### src/rtl/pov_spi_master_pkg.sv
// Shared types and sizing helpers for the POV view-vector SPI transmitter.
package pov_spi_master_pkg;

    // Default vector width: Qm + Qn of the POV fixed-point format.
    localparam int unsigned FW_DEFAULT = 24;
    localparam int unsigned N_VEC      = 6;

    typedef enum logic [2:0] {
        ST_IDLE     = 3'd0,
        ST_LEAD     = 3'd1,
        ST_SHIFT_HI = 3'd2,
        ST_SHIFT_LO = 3'd3,
        ST_TRAIL    = 3'd4,
        ST_GAP      = 3'd5
    } state_e;

    function automatic int unsigned max_u(input int unsigned a, input int unsigned b);
        return (a > b) ? a : b;
    endfunction

endpackage

### src/rtl/pov_spi_master.sv
// Serialises one playerX..vplaneY view-vector frame onto a mode-0 SPI link
// (MSB first) per accepted start request.
module pov_spi_master
    import pov_spi_master_pkg::*;
#(
    parameter int unsigned FW      = FW_DEFAULT,
    parameter int unsigned CLK_DIV = 4,
    parameter int unsigned SS_GAP  = 2
) (
    input  logic          clk,
    input  logic          reset,
    input  logic          i_start,
    input  logic [FW-1:0] i_playerX,
    input  logic [FW-1:0] i_playerY,
    input  logic [FW-1:0] i_facingX,
    input  logic [FW-1:0] i_facingY,
    input  logic [FW-1:0] i_vplaneX,
    input  logic [FW-1:0] i_vplaneY,
    output logic          o_busy,
    output logic          o_done,
    output logic          o_sclk,
    output logic          o_mosi,
    output logic          o_ss_n
);

    localparam int unsigned NBITS = N_VEC * FW;
    // Divider also times the SS gap, so it must hold both reload values.
    localparam int unsigned DIV_W = max_u(1, max_u($clog2(CLK_DIV), $clog2(SS_GAP)));
    localparam int unsigned BIT_W = $clog2(NBITS);

    state_e             state_q, state_d;
    logic [DIV_W-1:0]   div_q, div_d;
    logic [BIT_W-1:0]   bit_q, bit_d;
    logic [NBITS-1:0]   sh_q, sh_d;
    logic               ss_n_q, ss_n_d;
    logic               sclk_q, sclk_d;
    logic               mosi_q, mosi_d;
    logic               busy_q, busy_d;
    logic               done_q, done_d;
    logic               div_last;

    assign div_last = (div_q == '0);

    // State and output registers.
    always_ff @(posedge clk or posedge reset) begin
        if (reset) begin
            state_q <= ST_IDLE;
            div_q   <= '0;
            bit_q   <= '0;
            sh_q    <= '0;
            ss_n_q  <= 1'b1;
            sclk_q  <= 1'b0;
            mosi_q  <= 1'b0;
            busy_q  <= 1'b0;
            done_q  <= 1'b0;
        end else begin
            state_q <= state_d;
            div_q   <= div_d;
            bit_q   <= bit_d;
            sh_q    <= sh_d;
            ss_n_q  <= ss_n_d;
            sclk_q  <= sclk_d;
            mosi_q  <= mosi_d;
            busy_q  <= busy_d;
            done_q  <= done_d;
        end
    end

    // Next-state and next-output logic.
    always_comb begin
        state_d = state_q;
        div_d   = div_last ? div_q : div_q - DIV_W'(1);
        bit_d   = bit_q;
        sh_d    = sh_q;
        ss_n_d  = ss_n_q;
        sclk_d  = sclk_q;
        busy_d  = busy_q;
        done_d  = 1'b0;

        unique case (state_q)
            ST_IDLE: begin
                if (i_start) begin
                    sh_d    = {i_playerX, i_playerY, i_facingX, i_facingY, i_vplaneX, i_vplaneY};
                    state_d = ST_LEAD;
                    div_d   = DIV_W'(CLK_DIV - 1);
                    bit_d   = '0;
                    ss_n_d  = 1'b0;
                    sclk_d  = 1'b0;
                    busy_d  = 1'b1;
                end
            end
            ST_LEAD: begin
                if (div_last) begin
                    state_d = ST_SHIFT_HI;
                    div_d   = DIV_W'(CLK_DIV - 1);
                    sclk_d  = 1'b1;
                end
            end
            ST_SHIFT_HI: begin
                // Shifting on the falling edge refills with zeros, so MOSI is 0 after the last bit.
                if (div_last) begin
                    state_d = ST_SHIFT_LO;
                    div_d   = DIV_W'(CLK_DIV - 1);
                    sclk_d  = 1'b0;
                    sh_d    = {sh_q[NBITS-2:0], 1'b0};
                end
            end
            ST_SHIFT_LO: begin
                if (div_last) begin
                    div_d = DIV_W'(CLK_DIV - 1);
                    if (bit_q == BIT_W'(NBITS - 1)) begin
                        state_d = ST_TRAIL;
                    end else begin
                        state_d = ST_SHIFT_HI;
                        bit_d   = bit_q + BIT_W'(1);
                        sclk_d  = 1'b1;
                    end
                end
            end
            ST_TRAIL: begin
                if (div_last) begin
                    state_d = ST_GAP;
                    div_d   = DIV_W'(SS_GAP - 1);
                    ss_n_d  = 1'b1;
                    done_d  = 1'b1;
                end
            end
            ST_GAP: begin
                if (div_last) begin
                    state_d = ST_IDLE;
                    busy_d  = 1'b0;
                end
            end
            default: begin
                state_d = ST_IDLE;
                ss_n_d  = 1'b1;
                sclk_d  = 1'b0;
                busy_d  = 1'b0;
            end
        endcase

        mosi_d = sh_d[NBITS-1];
    end

    assign o_busy = busy_q;
    assign o_done = done_q;
    assign o_sclk = sclk_q;
    assign o_mosi = mosi_q;
    assign o_ss_n = ss_n_q;

endmodule
### config.mk
export PLATFORM = asap7
export DESIGN_NAME = pov_spi_master
export DESIGN_NICKNAME = d
export VERILOG_FILES = /design/src/rtl/pov_spi_master_pkg.sv /design/src/rtl/pov_spi_master.sv
export SDC_FILE = /design/constraint.sdc
export NUM_CORES = 1
export LEC_CHECK = 0
export ABC_AREA = 1
export BUFFER_PORTS_ARGS = -buffer_cell BUFx2_ASAP7_75t_R
export CORE_AREA = 1.2 1.2 19.5 19.7
export CORNER = TC
export CTS_BUF_LIST = BUFx16f_ASAP7_75t_R
export DETAILED_ROUTE_END_ITERATION = 6
export DIE_AREA = 0 0 20.7 20.9
export GPL_ROUTABILITY_DRIVEN = 0
export HOLD_SLACK_MARGIN = 15.0
export PLACE_DENSITY = 0.61
export SYNTH_ARGS = -nofsm -noshare
export SYNTH_HDL_FRONTEND = slang
export SYNTH_SLANG_ARGS = --single-unit
### constraint.sdc
# times in ps, capacitances in fF
create_clock -name clk -period 740 [get_ports clk]
set_input_delay 37 -clock clk [delete_from_list [all_inputs] [get_ports clk]]
set_output_delay 37 -clock clk [all_outputs]
set_load 5 [all_outputs]
==> impl_summary.md, run 1 <==
Yosys
In the synthesized netlist, the number of instances is 944. The count of synthesis-stage warnings from yosys is 1. The post-synthesis instance area is 132.3 sq um. After synthesis, flip-flops and latches occupy 46.13% of the total area. The netlist uses 26 different library cells.

The total of flip-flops plus latches after synthesis is 161. The mean instance size in the synthesized netlist is 0.1402 sq um.

Worst setup path
STA classifies the critical path startpoint as a flop. The data required time at the worst endpoint is 792 ps. In this run the worst setup path begins at state_q[2]. The worst setup path is captured at a flop. The largest fanout of any net on the critical path is 102. For the worst setup path, the data arrival time is 564 ps. The startpoint of the most critical register-to-register path is state_q[2].

Measured in cells, the most critical reg-to-reg path has a length of 8. The critical setup path kind is reg -> reg.

Timing
The post-route clock skew is 7.010 ps. Based on the critical path, the design can be clocked at up to 1953 MHz. The count of final hold-check violations is 0. The max-slew violation count is 0. The slew at the pin closest to its max-slew limit is 246.6 ps. The worst hold slack across all endpoints is 17.93 ps. Summed over all failing endpoints, the final setup total negative slack is 0 ps. Headroom to the max-slew limit came out at 22.94%. Setup repair after global routing left no endpoint under its margin. Setup violations remaining at the end of the flow were counted as 0.

The share of the clock period used by the worst path is 69.18%. The shortest period the worst path allows is 511.9 ps.

Global route
The fraction of M4 tracks used by global routing is 2.656%. The global routing usage on M3 is 12.41%. The sum of overflow across all layers after global routing is 0. Entering global routing, the biggest net connects 115 pins. The via count of the first global-routing pass came to 8247. The first-pass GRT wire length is 4.114 mm. The global-route layer with the greatest usage is M2. The M2 global-route usage is 18.40%. The combined global-route utilization of all metal layers is 7.233%.

CTS
Counting every sink on the clock net gives 161. TritonCTS built the clock tree. The buffer cell driving the clock tree root is BUFx16f_ASAP7_75t_R.

The latest clock arrival within the worst-skew pair is 62 ps. The cts-stage hold buffer count is 34. After clock tree synthesis, the setup repair step added 0 buffers. The H-tree was split into 4 levels. The number of gates given a new drive strength after cts is 0.

The number of buffers on the longest clock path is 2. The clock slew at the register clock pins of the worst setup and hold paths is 13 ps. The number of buffers inserted during clock tree synthesis is 17.

Finish
The total number of nets in the final design is 1400. Fill cells in the final layout number 1828. The number of antenna repair diodes is 0. Excluding fillers, the count of instances in the completed layout stands at 1399.

Summing all non-filler instances in the final layout gives an area of 159.3 sq um. The area growth from synthesis to layout is 20.41%. Cells with a size suffix above 1 make up 30.67% of the layout.

Route
Dividing the detail-routed wire length by the instance count gives 1.831 um. After detailed routing, the total wire length is 2.561 mm. For this run, design rule violations remaining after detail routing come to 0.

The pre-antenna-repair detailed-routing pass consisted of 4 iterations. In this run the remaining antenna-violating nets after routing total 0. The routed via count divided by cell count is 6.534. The DRC violation total after the first TritonRoute iteration is 300.

The total via count after detailed routing is 9141.

Floorplanning
From bottom edge to top edge, the die measures 20.90 um. In this run the core area contains 67 standard-cell rows. Pin placement for this block handled 152 I/O pins. The total core area is 330.2 sq um. The initial utilization of the core area, before any placement, comes to 40.07%. The area of the die is 432.6 sq um. The floorplan die width is 20.70 um.

Hold path
The startpoint of the worst hold path is i_facingY[4]. The worst hold path was traced through 3 stages. The min-delay analysis places its worst path in the category in -> reg.

Pwr
The switching power of the nets is 599.1 uW. VDD sags by at most 2.962 mV. Dividing total power by cell area gives a power density of 10110 nW/um^2. For this design the static power due to leakage is 106.8 nW.

Overall power consumption after layout is estimated at 1.610 mW. Of the total power, the share spent switching nets is 37.21%. Internal power comes to 1.011 mW. The combinational cell fraction of total power is 49.1%. The clock group share of total power is 17.1%. Per report_power, the sequential group accounts for 33.8% of the total.

Status
The run finished with clean final reports.

Placed design
The number of port buffers is 151. The post-detailed-placement cell area is 150.0 sq um. The detailed placer's ending HPWL is 1.689 mm. The cell count after placement is 1333.

Run
The reported max-cap violation count is 0.
==> Yosys cell counts <==
cell                     count  area share [%]
AND2x4_ASAP7_75t_R           1            0.11
OAI21x1_ASAP7_75t_R         25             2.2
INVx3_ASAP7_75t_R            1           0.055
TIEHIx1_ASAP7_75t_R          1           0.033
DFFASRHQNx1_ASAP7_75t_R    161              46
INVx1_ASAP7_75t_R           25            0.83
NAND2x2_ASAP7_75t_R          1            0.11
AND2x2_ASAP7_75t_R           4            0.26
NOR2x2_ASAP7_75t_R           2            0.22
AND3x1_ASAP7_75t_R           4            0.26
INVx2_ASAP7_75t_R            2           0.088
NAND3x1_ASAP7_75t_R          6            0.73
NAND2x1_ASAP7_75t_R        169              11
OR3x1_ASAP7_75t_R            1           0.066
OA21x2_ASAP7_75t_R         145              11
AO22x1_ASAP7_75t_R           1           0.099
OR4x1_ASAP7_75t_R            2            0.15
NOR2x1_ASAP7_75t_R         161              11
XOR2x2_ASAP7_75t_R           3            0.36
BUFx3_ASAP7_75t_R           19             1.3
NOR3x1_ASAP7_75t_R           3            0.36
OAI22x1_ASAP7_75t_R          1            0.11
AO21x1_ASAP7_75t_R         152              10
AOI21x1_ASAP7_75t_R          5            0.44
BUFx4f_ASAP7_75t_R          11            0.97
BUFx2_ASAP7_75t_R           38             2.1
==> path summary, 6_finish.rpt <==
kind                             end  slack (ps)
setup / recovery            sh_q[33]         228
hold / removal              sh_q[52]          18
setup reg to reg            sh_q[33]         228
hold reg to reg               o_busy          57
max in group asynchronous     o_ss_n         518
min in group asynchronous  sh_q[107]          30
==> registers in the layout, summed over array words and instances, names as in the netlist <==
signal / flops
o_sclk: 1
o_done: 1
bit_q: 8
sh_q: 144
div_q: 2
state_q: 3
o_ss_n: 1
o_busy: 1
==> power by group through the flow <==
stage               Sequential, mW  Clock [mW]  Combinational [mW]
floorplan                    0.538           0               0.749
global placement             0.549           0               0.777
detailed placement           0.547           0               0.784
CTS                          0.545       0.280               0.789
global route                 0.552       0.289               0.836
finish                       0.544       0.275               0.791
==> critical path, cell delays in order (launching register included) <==
cell and delay, ps:
DFFASRHQNx1_ASAP7_75t_R 94, INVx3_ASAP7_75t_R 32, NOR2x2_ASAP7_75t_R 23, NAND2x2_ASAP7_75t_R 81, BUFx6f_ASAP7_75t_R 77, BUFx3_ASAP7_75t_R 77, NOR2x1_ASAP7_75t_R 23, AO21x1_ASAP7_75t_R 26
OA21x2_ASAP7_75t_R 24
==> layout make-up <==
cell class                 count  area (sq um)  area share, %
clock buffer                  17         5.453          3.423
clock inverter                14        0.9331         0.5857
inverter                      28         1.327         0.8328
multi-input combinational    686         64.24          40.32
sequential                   161         61.03          38.31
tap                          134         3.907          2.453
tie                          161         7.042          4.420
timing repair buffer         198         15.38          9.655
==> per-stage QoR <==
| stage | util, % | setup slack, ps |
|---|---|---|
| 2_1_floorplan | - | 90.93 |
| 3_3_place_gp | 45.43 | 236.6 |
| 3_5_place_dp | 45.43 | 232.1 |
| 4_1_cts | 48.12 | 225.9 |
| 5_1_grt | 48.25 | 202.6 |
| 6_report | 48.25 | 228.1 |
==> per-layer routing <==
layer | wire, um | share of wire (%) | up-vias
M7 | 0 | 0 | -
M6 | 0 | 0 | 0
M5 | 101 | 3.9 | 0
M4 | 211 | 8.2 | 83
M3 | 1115 | 44 | 389
M2 | 1132 | 44 | 5118
M1 | - | - | 3551
==> cell families after synthesis <==
family / count (synthesis) / synth area share, %
flip-flops: 161 / 46.13
other: 1 / 0.03306
AO/OA/AOI/OAI: 329 / 24.09
buffers and inverters: 96 / 5.289
AND/OR/NAND/NOR: 354 / 24.10
XOR/XNOR: 3 / 0.3636
==> cell usage in the layout (no fill, tap or decap) <==
master                   synthesis  final
BUFx2_ASAP7_75t_R               38    185
NAND2x1_ASAP7_75t_R            169    169
NOR2x1_ASAP7_75t_R             161    161
DFFASRHQNx1_ASAP7_75t_R        161    161
TIEHIx1_ASAP7_75t_R              1    161
AO21x1_ASAP7_75t_R             152    152
OA21x2_ASAP7_75t_R             145    145
INVx1_ASAP7_75t_R               25     25
OAI21x1_ASAP7_75t_R             25     25
BUFx16f_ASAP7_75t_R              0     17
INVx2_ASAP7_75t_R                2      9
NAND3x1_ASAP7_75t_R              6      6
BUFx3_ASAP7_75t_R               19      6
INVx3_ASAP7_75t_R                1      5
AOI21x1_ASAP7_75t_R              5      5
BUFx6f_ASAP7_75t_R               0      5
AND3x1_ASAP7_75t_R               4      4
AND2x2_ASAP7_75t_R               4      4
NOR3x1_ASAP7_75t_R               3      3
XOR2x2_ASAP7_75t_R               3      3
NOR2x2_ASAP7_75t_R               2      2
OR4x1_ASAP7_75t_R                2      2
INVx4_ASAP7_75t_R                0      2
NAND2x2_ASAP7_75t_R              1      1
AND2x4_ASAP7_75t_R               1      1
OAI22x1_ASAP7_75t_R              1      1
AO22x1_ASAP7_75t_R               1      1
OR3x1_ASAP7_75t_R                1      1
INVx5_ASAP7_75t_R                0      1
BUFx10_ASAP7_75t_R               0      1
BUFx24_ASAP7_75t_R               0      1
Note: power is estimated with default switching activity, not from simulation.
==> run 2: changes to the inputs <==
ABC_AREA = 0   (was 1)
CORE_AREA = 1.2 1.2 18.8 19   (was 1.2 1.2 19.5 19.7)
DIE_AREA = 0 0 20 20.2   (was 0 0 20.7 20.9)
PLACE_DENSITY = 0.63   (was 0.61)
clock period = 460 ps   (was 740 ps; I/O delays follow)
==> run 2 against run 1 <==
The flow now finishes with violations (max-slew violations, negative setup slack). Routed wire length decreased by 2.3%. Synthesized area decreased by 8.0%. Critical path depth down 2. Sequential power grew 56%. Sequential share of layout area grew 0.65 points.
==> impl_summary.md, run 2 <==
Status
The flow ran to the end, but the final reports show violations. The checks that failed: max-slew violations, negative setup slack.

Finish
The number of antenna repair diodes came to 0 (unchanged). The final standard cell utilization of the core came to 50.87% (+2.6 points). The library cells used most frequently in the layout, excluding fill and tap cells, are BUFx2_ASAP7_75t_R, DFFASRHQNx1_ASAP7_75t_R, TIEHIx1_ASAP7_75t_R, NAND2x1_ASAP7_75t_R, OA211x2_ASAP7_75t_R. The library cell used most frequently in the layout, excluding fill and tap cells, is BUFx2_ASAP7_75t_R.

The largest registers in the layout are sh_q: 144 flops, bit_q: 8 flops, state_q: 3 flops. The area growth from synthesis to layout is 28.76%. The share of post-route cells with drive strength above 1 came to 43.04% (+12 points). The post-layout instance area was 156.7 sq um (-1.7%). The number of fill cells in the layout is 1542 (-16%). Ranked by flip-flop count, first place goes to sh_q. The total number of nets in the final design came to 1326 (-5.3%).

The number of flip-flops under the largest register name is 144 (unchanged).

Timing
The shortest period the worst path allows is 510.6 ps (-1.281 ps). The relative slew slack is -8.703% (-32 points). Setup repair after global routing left no endpoint under its margin.

The post-route clock skew was 6.429 ps (-0.5805 ps). The count of final hold-check violations is 0 (unchanged). The setup slack after layout came to -50.64 ps (-278.7 ps).

The upper clock frequency limit came to 1958 MHz (+0.25%). The slew at the pin closest to its max-slew limit is 347.8 ps (+101.3 ps). The max-slew violation count was 58 (+58). The share of the clock period used by the worst path is 111.0% (+42 points). The count of final setup violators was 91 (+91).

Floorplanning
The area of the die is 404.0 sq um (-6.6%). The total core area is 308.0 sq um (-6.7%). The count of pins on the block boundary is 152 (unchanged). The initial core utilization is 39.51% (-0.57 points). The floorplan die width was 20 um (-3.4%). The vertical extent of the die is 20.20 um (-3.3%). The placement row count is 65 (-3.0%).

Global route
The largest net degree at the start of global routing is 144 (+25%). The first-pass GRT wire length is 4.165 mm (+1.2%). The via count of the first global-routing pass is 8533 (+3.5%). The combined global-route utilization of all metal layers was 7.715% (+0.48 points). The sum of overflow across all layers after global routing came to 0 (unchanged).

CTS
The post-CTS setup repair buffer count is 0 (unchanged). The number of buffers on the longest clock path is 2 (unchanged). The number of gates given a new drive strength after cts is 0 (unchanged). The latest clock arrival within the worst-skew pair is 61 ps (about the same). The number of buffers inserted during clock tree synthesis is 17 (unchanged). The clock slew at the register clock pins of the worst setup and hold paths is 15 ps (+2 ps). The total number of clock tree sinks is 161 (unchanged). The buffer cell driving the clock tree root is BUFx16f_ASAP7_75t_R. The TritonCTS clock tree is built. The H-tree level count is 4 (unchanged).

Yosys
The post-synthesis instance area was 121.7 sq um (-8.0%). The cell with the most instances after synthesis is DFFASRHQNx1_ASAP7_75t_R. DFFASRHQNx1_ASAP7_75t_R takes more of the synthesized area than any other cell. The area share of the largest cell type after synthesis is 50.16% (+4.0 points). The count of synthesis-stage warnings from yosys is 1 (unchanged). Yosys attributes the largest share of cell area to DFFASRHQNx1_ASAP7_75t_R, OA211x2_ASAP7_75t_R, AOI21x1_ASAP7_75t_R, NAND2x1_ASAP7_75t_R, BUFx2_ASAP7_75t_R. The total of flip-flops plus latches after synthesis was 161 (unchanged). The sequential share of the synthesized area was 50.16% (+4.0 points). The count of distinct cell types in the synthesized netlist was 31 (+19%). The synthesized netlist cell count is 756 (-20%). Sorting the synthesized cells by how often they occur yields DFFASRHQNx1_ASAP7_75t_R, NAND2x1_ASAP7_75t_R, OA211x2_ASAP7_75t_R. The mean instance size in the synthesized netlist came to 0.1610 sq um (+15%). The fraction of registers with async set or reset after synthesis is 100.0% (unchanged). The top flip-flop cell by instance count after synthesis is DFFASRHQNx1_ASAP7_75t_R.

Worst setup path
The slowest library cell on the worst path is OA211x2_ASAP7_75t_R. The critical path's largest stage delay is 115 ps (+20 ps). The largest fanout of any net on the critical path is 143 (+40%). The critical path goes through INVx1 -> AND3x2 -> AO32x2 -> BUFx10 -> OA211x2 -> AOI21x1.

The critical path data arrival time is 542 ps (-22 ps). The worst setup path is of the reg -> reg kind. The type of origin of the critical path is a flop. STA classifies the critical path endpoint as a flop. The data required time at the worst endpoint was 491 ps (-300 ps).

Placed design
The post-detailed-placement cell area is 139.1 sq um (-7.3%). The number of port buffers is 151 (unchanged). The placement-stage worst setup slack came to 84.78 ps (-147.4 ps). The detailed placer's ending HPWL was 1.596 mm (-5.5%).

Route
The wire length after detailed routing was 2.503 mm (-2.3%). The remaining routing DRC violations is 0 (unchanged). The routed via count divided by cell count is 6.860 (+5.0%). The remaining number of nets flagged by the antenna check after routing is 0 (unchanged). The DRC violation total after the first TritonRoute iteration is 289 (-3.7%). The first-pass iteration count of the detailed router is 4 (unchanged).

The post-detailed-route wirelength per cell is 1.893 um (+3.4%). The total via count after detailed routing was 9069 (-0.79%).

Pwr
The cell area power density is 13460 nW/um^2 (+33%). The leakage power total is 113.7 nW (+6.5%). The peak ir drop on the vdd network is 4.680 mV (+58%).

Run
The reported max-cap violation count is 0 (unchanged).

Hold path
The type of the most critical hold path is in -> reg.
run 2: layout make-up:
cell class / count / area (sq um) / area share, %
sequential: 161 / 61.03 / 38.95
tie: 161 / 7.042 / 4.495
tap: 130 / 3.791 / 2.419
clock buffer: 17 / 5.453 / 3.480
clock inverter: 15 / 1.210 / 0.7724
multi-input combinational: 504 / 53.42 / 34.10
timing repair buffer: 314 / 23.78 / 15.18
inverter: 20 / 0.9477 / 0.6049
run 2: repair_timing:
action                                 CTS  global route
endpoints found under the hold margin  180             1
setup endpoints to repair                0             0
hold buffers                           149             1
run 2: final timing paths:
kind                              startpoint  endpoint  slack [ps]  cells after the start
worst max-delay path              state_q[1]  sh_q[18]         -51                      6
worst min-delay path            i_vplaneY[0]   sh_q[0]          19                      4
worst max register to register    state_q[1]  sh_q[18]         -51                      6
worst min register to register      sh_q[45]  sh_q[45]          56                      1
max in group asynchronous              reset  sh_q[82]         299                      6
min in group asynchronous              reset  sh_q[29]          27                      5
run 2: where the power goes:
group | switching (mW) | internal (mW)
Sequential | 0.145 | 0.704
Clock | 0.187 | 0.266
Combinational | 0.461 | 0.344
Total | 0.794 | 1.31
run 2: critical path, delay by kind of cell, from the launching register on:
kind | cells | cell delay, ps
AOI/OAI and AO/OA | 3 | 171
DFF | 1 | 99
buffers and inverters | 2 | 69
and+or+nand+nor | 1 | 35
run 2: routing by layer:
| layer | up-vias | global-route usage [%] | wire (um) |
|---|---|---|---|
| M1 | 3385 | - | - |
| M2 | 5145 | 18.50 | 999 |
| M3 | 439 | 14.51 | 1198 |
| M4 | 100 | 2.043 | 180 |
| M5 | 0 | 2.939 | 126 |
| M6 | 0 | 0 | 0 |
| M7 | - | 0 | 0 |
run 2: cells by family (layout without fill, tap and decap cells):
logic type	after synthesis	after routing	synth area share, %
AO/OA/AOI/OAI	321	321	30.61
AND/OR/NAND/NOR	183	183	13.28
flip-flops	161	161	50.16
buffers and inverters	90	366	5.919
other	1	161	0.03595
run 2: metrics by stage:
step / hold WS [ps] / cells / TNS, ps / total power [mW]
finish: 19.43 / 1322 / -3265 / 2.109
global route: 18.85 / 1322 / 0 / 2.185
CTS: 15.18 / 1321 / 0 / 2.111
detailed placement: 44.95 / 1140 / 0 / 1.636
global placement: 44.68 / 1140 / 0 / 1.625
floorplan: 33.95 / 916 / 0 / 1.585
==> run 3: changes to the inputs <==
CELL_PAD_IN_SITES_DETAIL_PLACEMENT = 0   (was default)
CELL_PAD_IN_SITES_GLOBAL_PLACEMENT = 2   (was default)
CORE_AREA = 1.2 1.2 19.7 19.9   (was 1.2 1.2 18.8 19)
DIE_AREA = 0 0 20.9 21.1   (was 0 0 20 20.2)
PLACE_DENSITY = 0.78   (was 0.63)
==> run 3 against run 2 <==
The flow finishes with violations (max-slew violations). Critical endpoint is now sh_q[129]. Critical path type unchanged. Clock power down 2%. Flip-flop and latch count unchanged. Fmax up 25%. Via count down 1.1%. Global-route usage down 0.40 points. Sequential power about the same. Power down 0.63%. Utilization down 4.5 points. Largest cell class unchanged.
==> impl_summary.md, run 3 (synthesis results as in run 2) <==
Status
The flow ran to the end, but the final reports show violations. The final reports fail on max-slew violations.

Worst setup path
The critical path is of the reg -> reg type. The data required time at the worst endpoint was 493 ps (+2 ps). The worst setup path is launched from a flop. The nature of the critical path endpoint is a flop. The largest fanout of any net on the critical path came to 109 (-24%).

The critical path data arrival time is 442 ps (-100 ps).

Floorplanning
The area of the die is 441.0 sq um (+9.2%). The count of pins on the block boundary is 152 (unchanged). The total core area came to 338.1 sq um (+9.8%). The placement row count was 68 (+4.6%).

The floorplan die width was 20.90 um (+4.5%). The initial core utilization is 35.99% (-3.5 points). The vertical extent of the die is 21.10 um (+4.5%).

Finish
The total number of nets in the final design is 1327 (+0.075%). The share of post-route cells with drive strength above 1 was 42.83% (-0.20 points). The largest registers in the layout are sh_q: 144 flops, bit_q: 8 flops, state_q: 3 flops.

The number of flip-flops under the largest register name came to 144 (unchanged). The number of antenna repair diodes came to 0 (unchanged). The most frequent standard cell in the layout excluding fill and tap cells is BUFx2_ASAP7_75t_R.

The area growth from synthesis to layout is 28.82% (about the same). The library cells used most frequently in the layout, excluding fill and tap cells, are BUFx2_ASAP7_75t_R, DFFASRHQNx1_ASAP7_75t_R, TIEHIx1_ASAP7_75t_R, NAND2x1_ASAP7_75t_R, OA211x2_ASAP7_75t_R. The register bank with the most flops is sh_q.

CTS
The H-tree level count is 4 (unchanged). The latest clock arrival within the worst-skew pair is 61 ps (about the same). The post-CTS setup repair buffer count is 0 (unchanged). The total number of clock tree sinks came to 161 (unchanged).

The number of buffers inserted during clock tree synthesis came to 17 (unchanged). The clock slew at the register clock pins of the worst setup and hold paths is 12 ps (-2 ps). The root buffer cell chosen for the clock tree is BUFx16f_ASAP7_75t_R. The number of buffers on the longest clock path is 2 (unchanged). TritonCTS built the clock tree.

Route
The first-pass iteration count of the detailed router is 4 (unchanged). The post-detailed-route wirelength per cell is 1.945 um (+2.7%). The DRC violation total after the first TritonRoute iteration was 271 (-6.2%). The remaining routing DRC violations is 0 (unchanged). The total via count after detailed routing came to 8965 (-1.1%). The remaining number of nets flagged by the antenna check after routing was 0 (unchanged). The wire length after detailed routing is 2.585 mm (+3.3%).

The routed via count divided by cell count was 6.746 (-1.7%).

Run
The reported max-cap violation count is 0 (unchanged).

Pwr
The leakage power total is 113.9 nW (+0.17%). The design internal power came to 1.310 mW (-0.37%). The combinational cell fraction of total power was 38.5% (+0.3 points).

The total power came to 2.096 mW (-0.63%). The peak ir drop on the vdd network is 4.334 mV (-7.4%). The sequential fraction of design power is 40.5% (+0.2 points).

The clock group share of total power is 21.1% (-0.4 points). The switching portion of total power is 37.49% (-0.16 points). The switching power of the nets is 785.6 uW (-1.1%). The cell area power density is 13370 nW/um^2 (-0.67%).

Timing
The upper clock frequency limit is 2446 MHz (+25%). The setup total negative slack is 0 ps (+3265 ps). The slew at the pin closest to its max-slew limit was 320.5 ps (-27.31 ps). The setup slack after layout is 51.09 ps (+101.7 ps). The max-slew violation count was 4 (-93%). The count of final hold-check violations is 0 (unchanged).

Setup repair after global routing left no endpoint under its margin. The relative slew slack came to -0.1676% (+8.5 points). The post-route clock skew is 6.072 ps (-0.3577 ps). The share of the clock period used by the worst path came to 88.89% (-22 points). The count of final setup violators was 0 (-100%). The shortest period the worst path allows is 408.9 ps (-101.7 ps).

Global route
The via count of the first global-routing pass is 8571 (+0.45%). The sum of overflow across all layers after global routing came to 0 (unchanged). The first-pass GRT wire length is 4.296 mm (+3.1%). The combined global-route utilization of all metal layers was 7.314% (-0.40 points). The largest net degree at the start of global routing was 110 (-24%).

Placed design
The number of port buffers was 151 (unchanged). The detailed placer's ending HPWL is 1.677 mm (+5.1%). The placement-stage worst setup slack came to 80.91 ps (-3.866 ps).

Hold path
The type of the most critical hold path is in -> async.
-- run 3: cell count changes in the layout (fill, tap and decap cells not counted), sizes merged --
| cell | before | now |
|---|---|---|
| BUF | 331 | 332 |
-- run 3: metrics by stage --
step | cell area, sq um | util [%] | hold slack (ps) | std cells
after floorplan | 128.7 | - | 33.95 | 916
after global placement | 139.5 | 41.27 | 53.29 | 1149
after detailed placement | 139.5 | 41.27 | 52.83 | 1149
after CTS | 156.8 | 46.36 | 17.21 | 1329
after global routing | 156.8 | 46.36 | 17.88 | 1329
final | 156.8 | 46.36 | 17.91 | 1329
-- run 3: critical path, stage by stage, from the launching register on --
cell and delay (ps):
DFFASRHQNx1_ASAP7_75t_R 97, OR3x1_ASAP7_75t_R 47, BUFx10_ASAP7_75t_R 34, OA211x2_ASAP7_75t_R 88, AOI21x1_ASAP7_75t_R 16
-- run 3: final timing paths --
kind                          startpoint   endpoint  slack (ps)  depth (start not counted)
min reg2reg                     sh_q[50]   sh_q[50]          56                          1
max                           state_q[1]  sh_q[129]          51                          4
max reg2reg                   state_q[1]  sh_q[129]          51                          4
min                                reset   sh_q[21]          18                          4
max in group asynchronous          reset   div_q[1]         311                          5
min in group clk           i_facingX[22]   sh_q[94]          21                          5
-- run 3: per-layer routing --
metal / routed length (um) / share of wire (%) / vias up / track usage [%]
M1: - / - / 3387 / -
M2: 1086 / 42 / 5090 / 17.84
M7: 0 / 0 / - / 0
M6: 0 / 0 / 2 / 0
M3: 1246 / 48 / 377 / 13.89
M5: 105 / 4.1 / 2 / 2.530
M4: 147 / 5.7 / 107 / 1.726
-- run 3: final cells by class --
type                            instances  area (sq um)
Fill cell                            1748         181.3
Sequential cell                       161         61.03
Multi-Input combinational cell        504         53.42
Timing Repair Buffer                  315         23.90
Tie cell                              161         7.042
Clock buffer                           17         5.453
Tap cell                              136         3.966
Clock inverter                         15        0.9914
Inverter                               20        0.9477
-- run 3: power groups by stage --
stage                     sequential (mW)  clock [mW]  combinational (mW)
after CTS                           0.849       0.448               0.807
after global placement              0.857           0               0.779
after global routing                0.861       0.463               0.855
after detailed placement            0.856           0               0.785
final                               0.848       0.442               0.806
after floorplan                     0.836           0               0.749
-- run 3: what timing repair did --
item                                   4_1_cts  5_1_grt
hold buffers                               148        0
endpoints found under the hold margin      205        0
resized for setup                            0        0
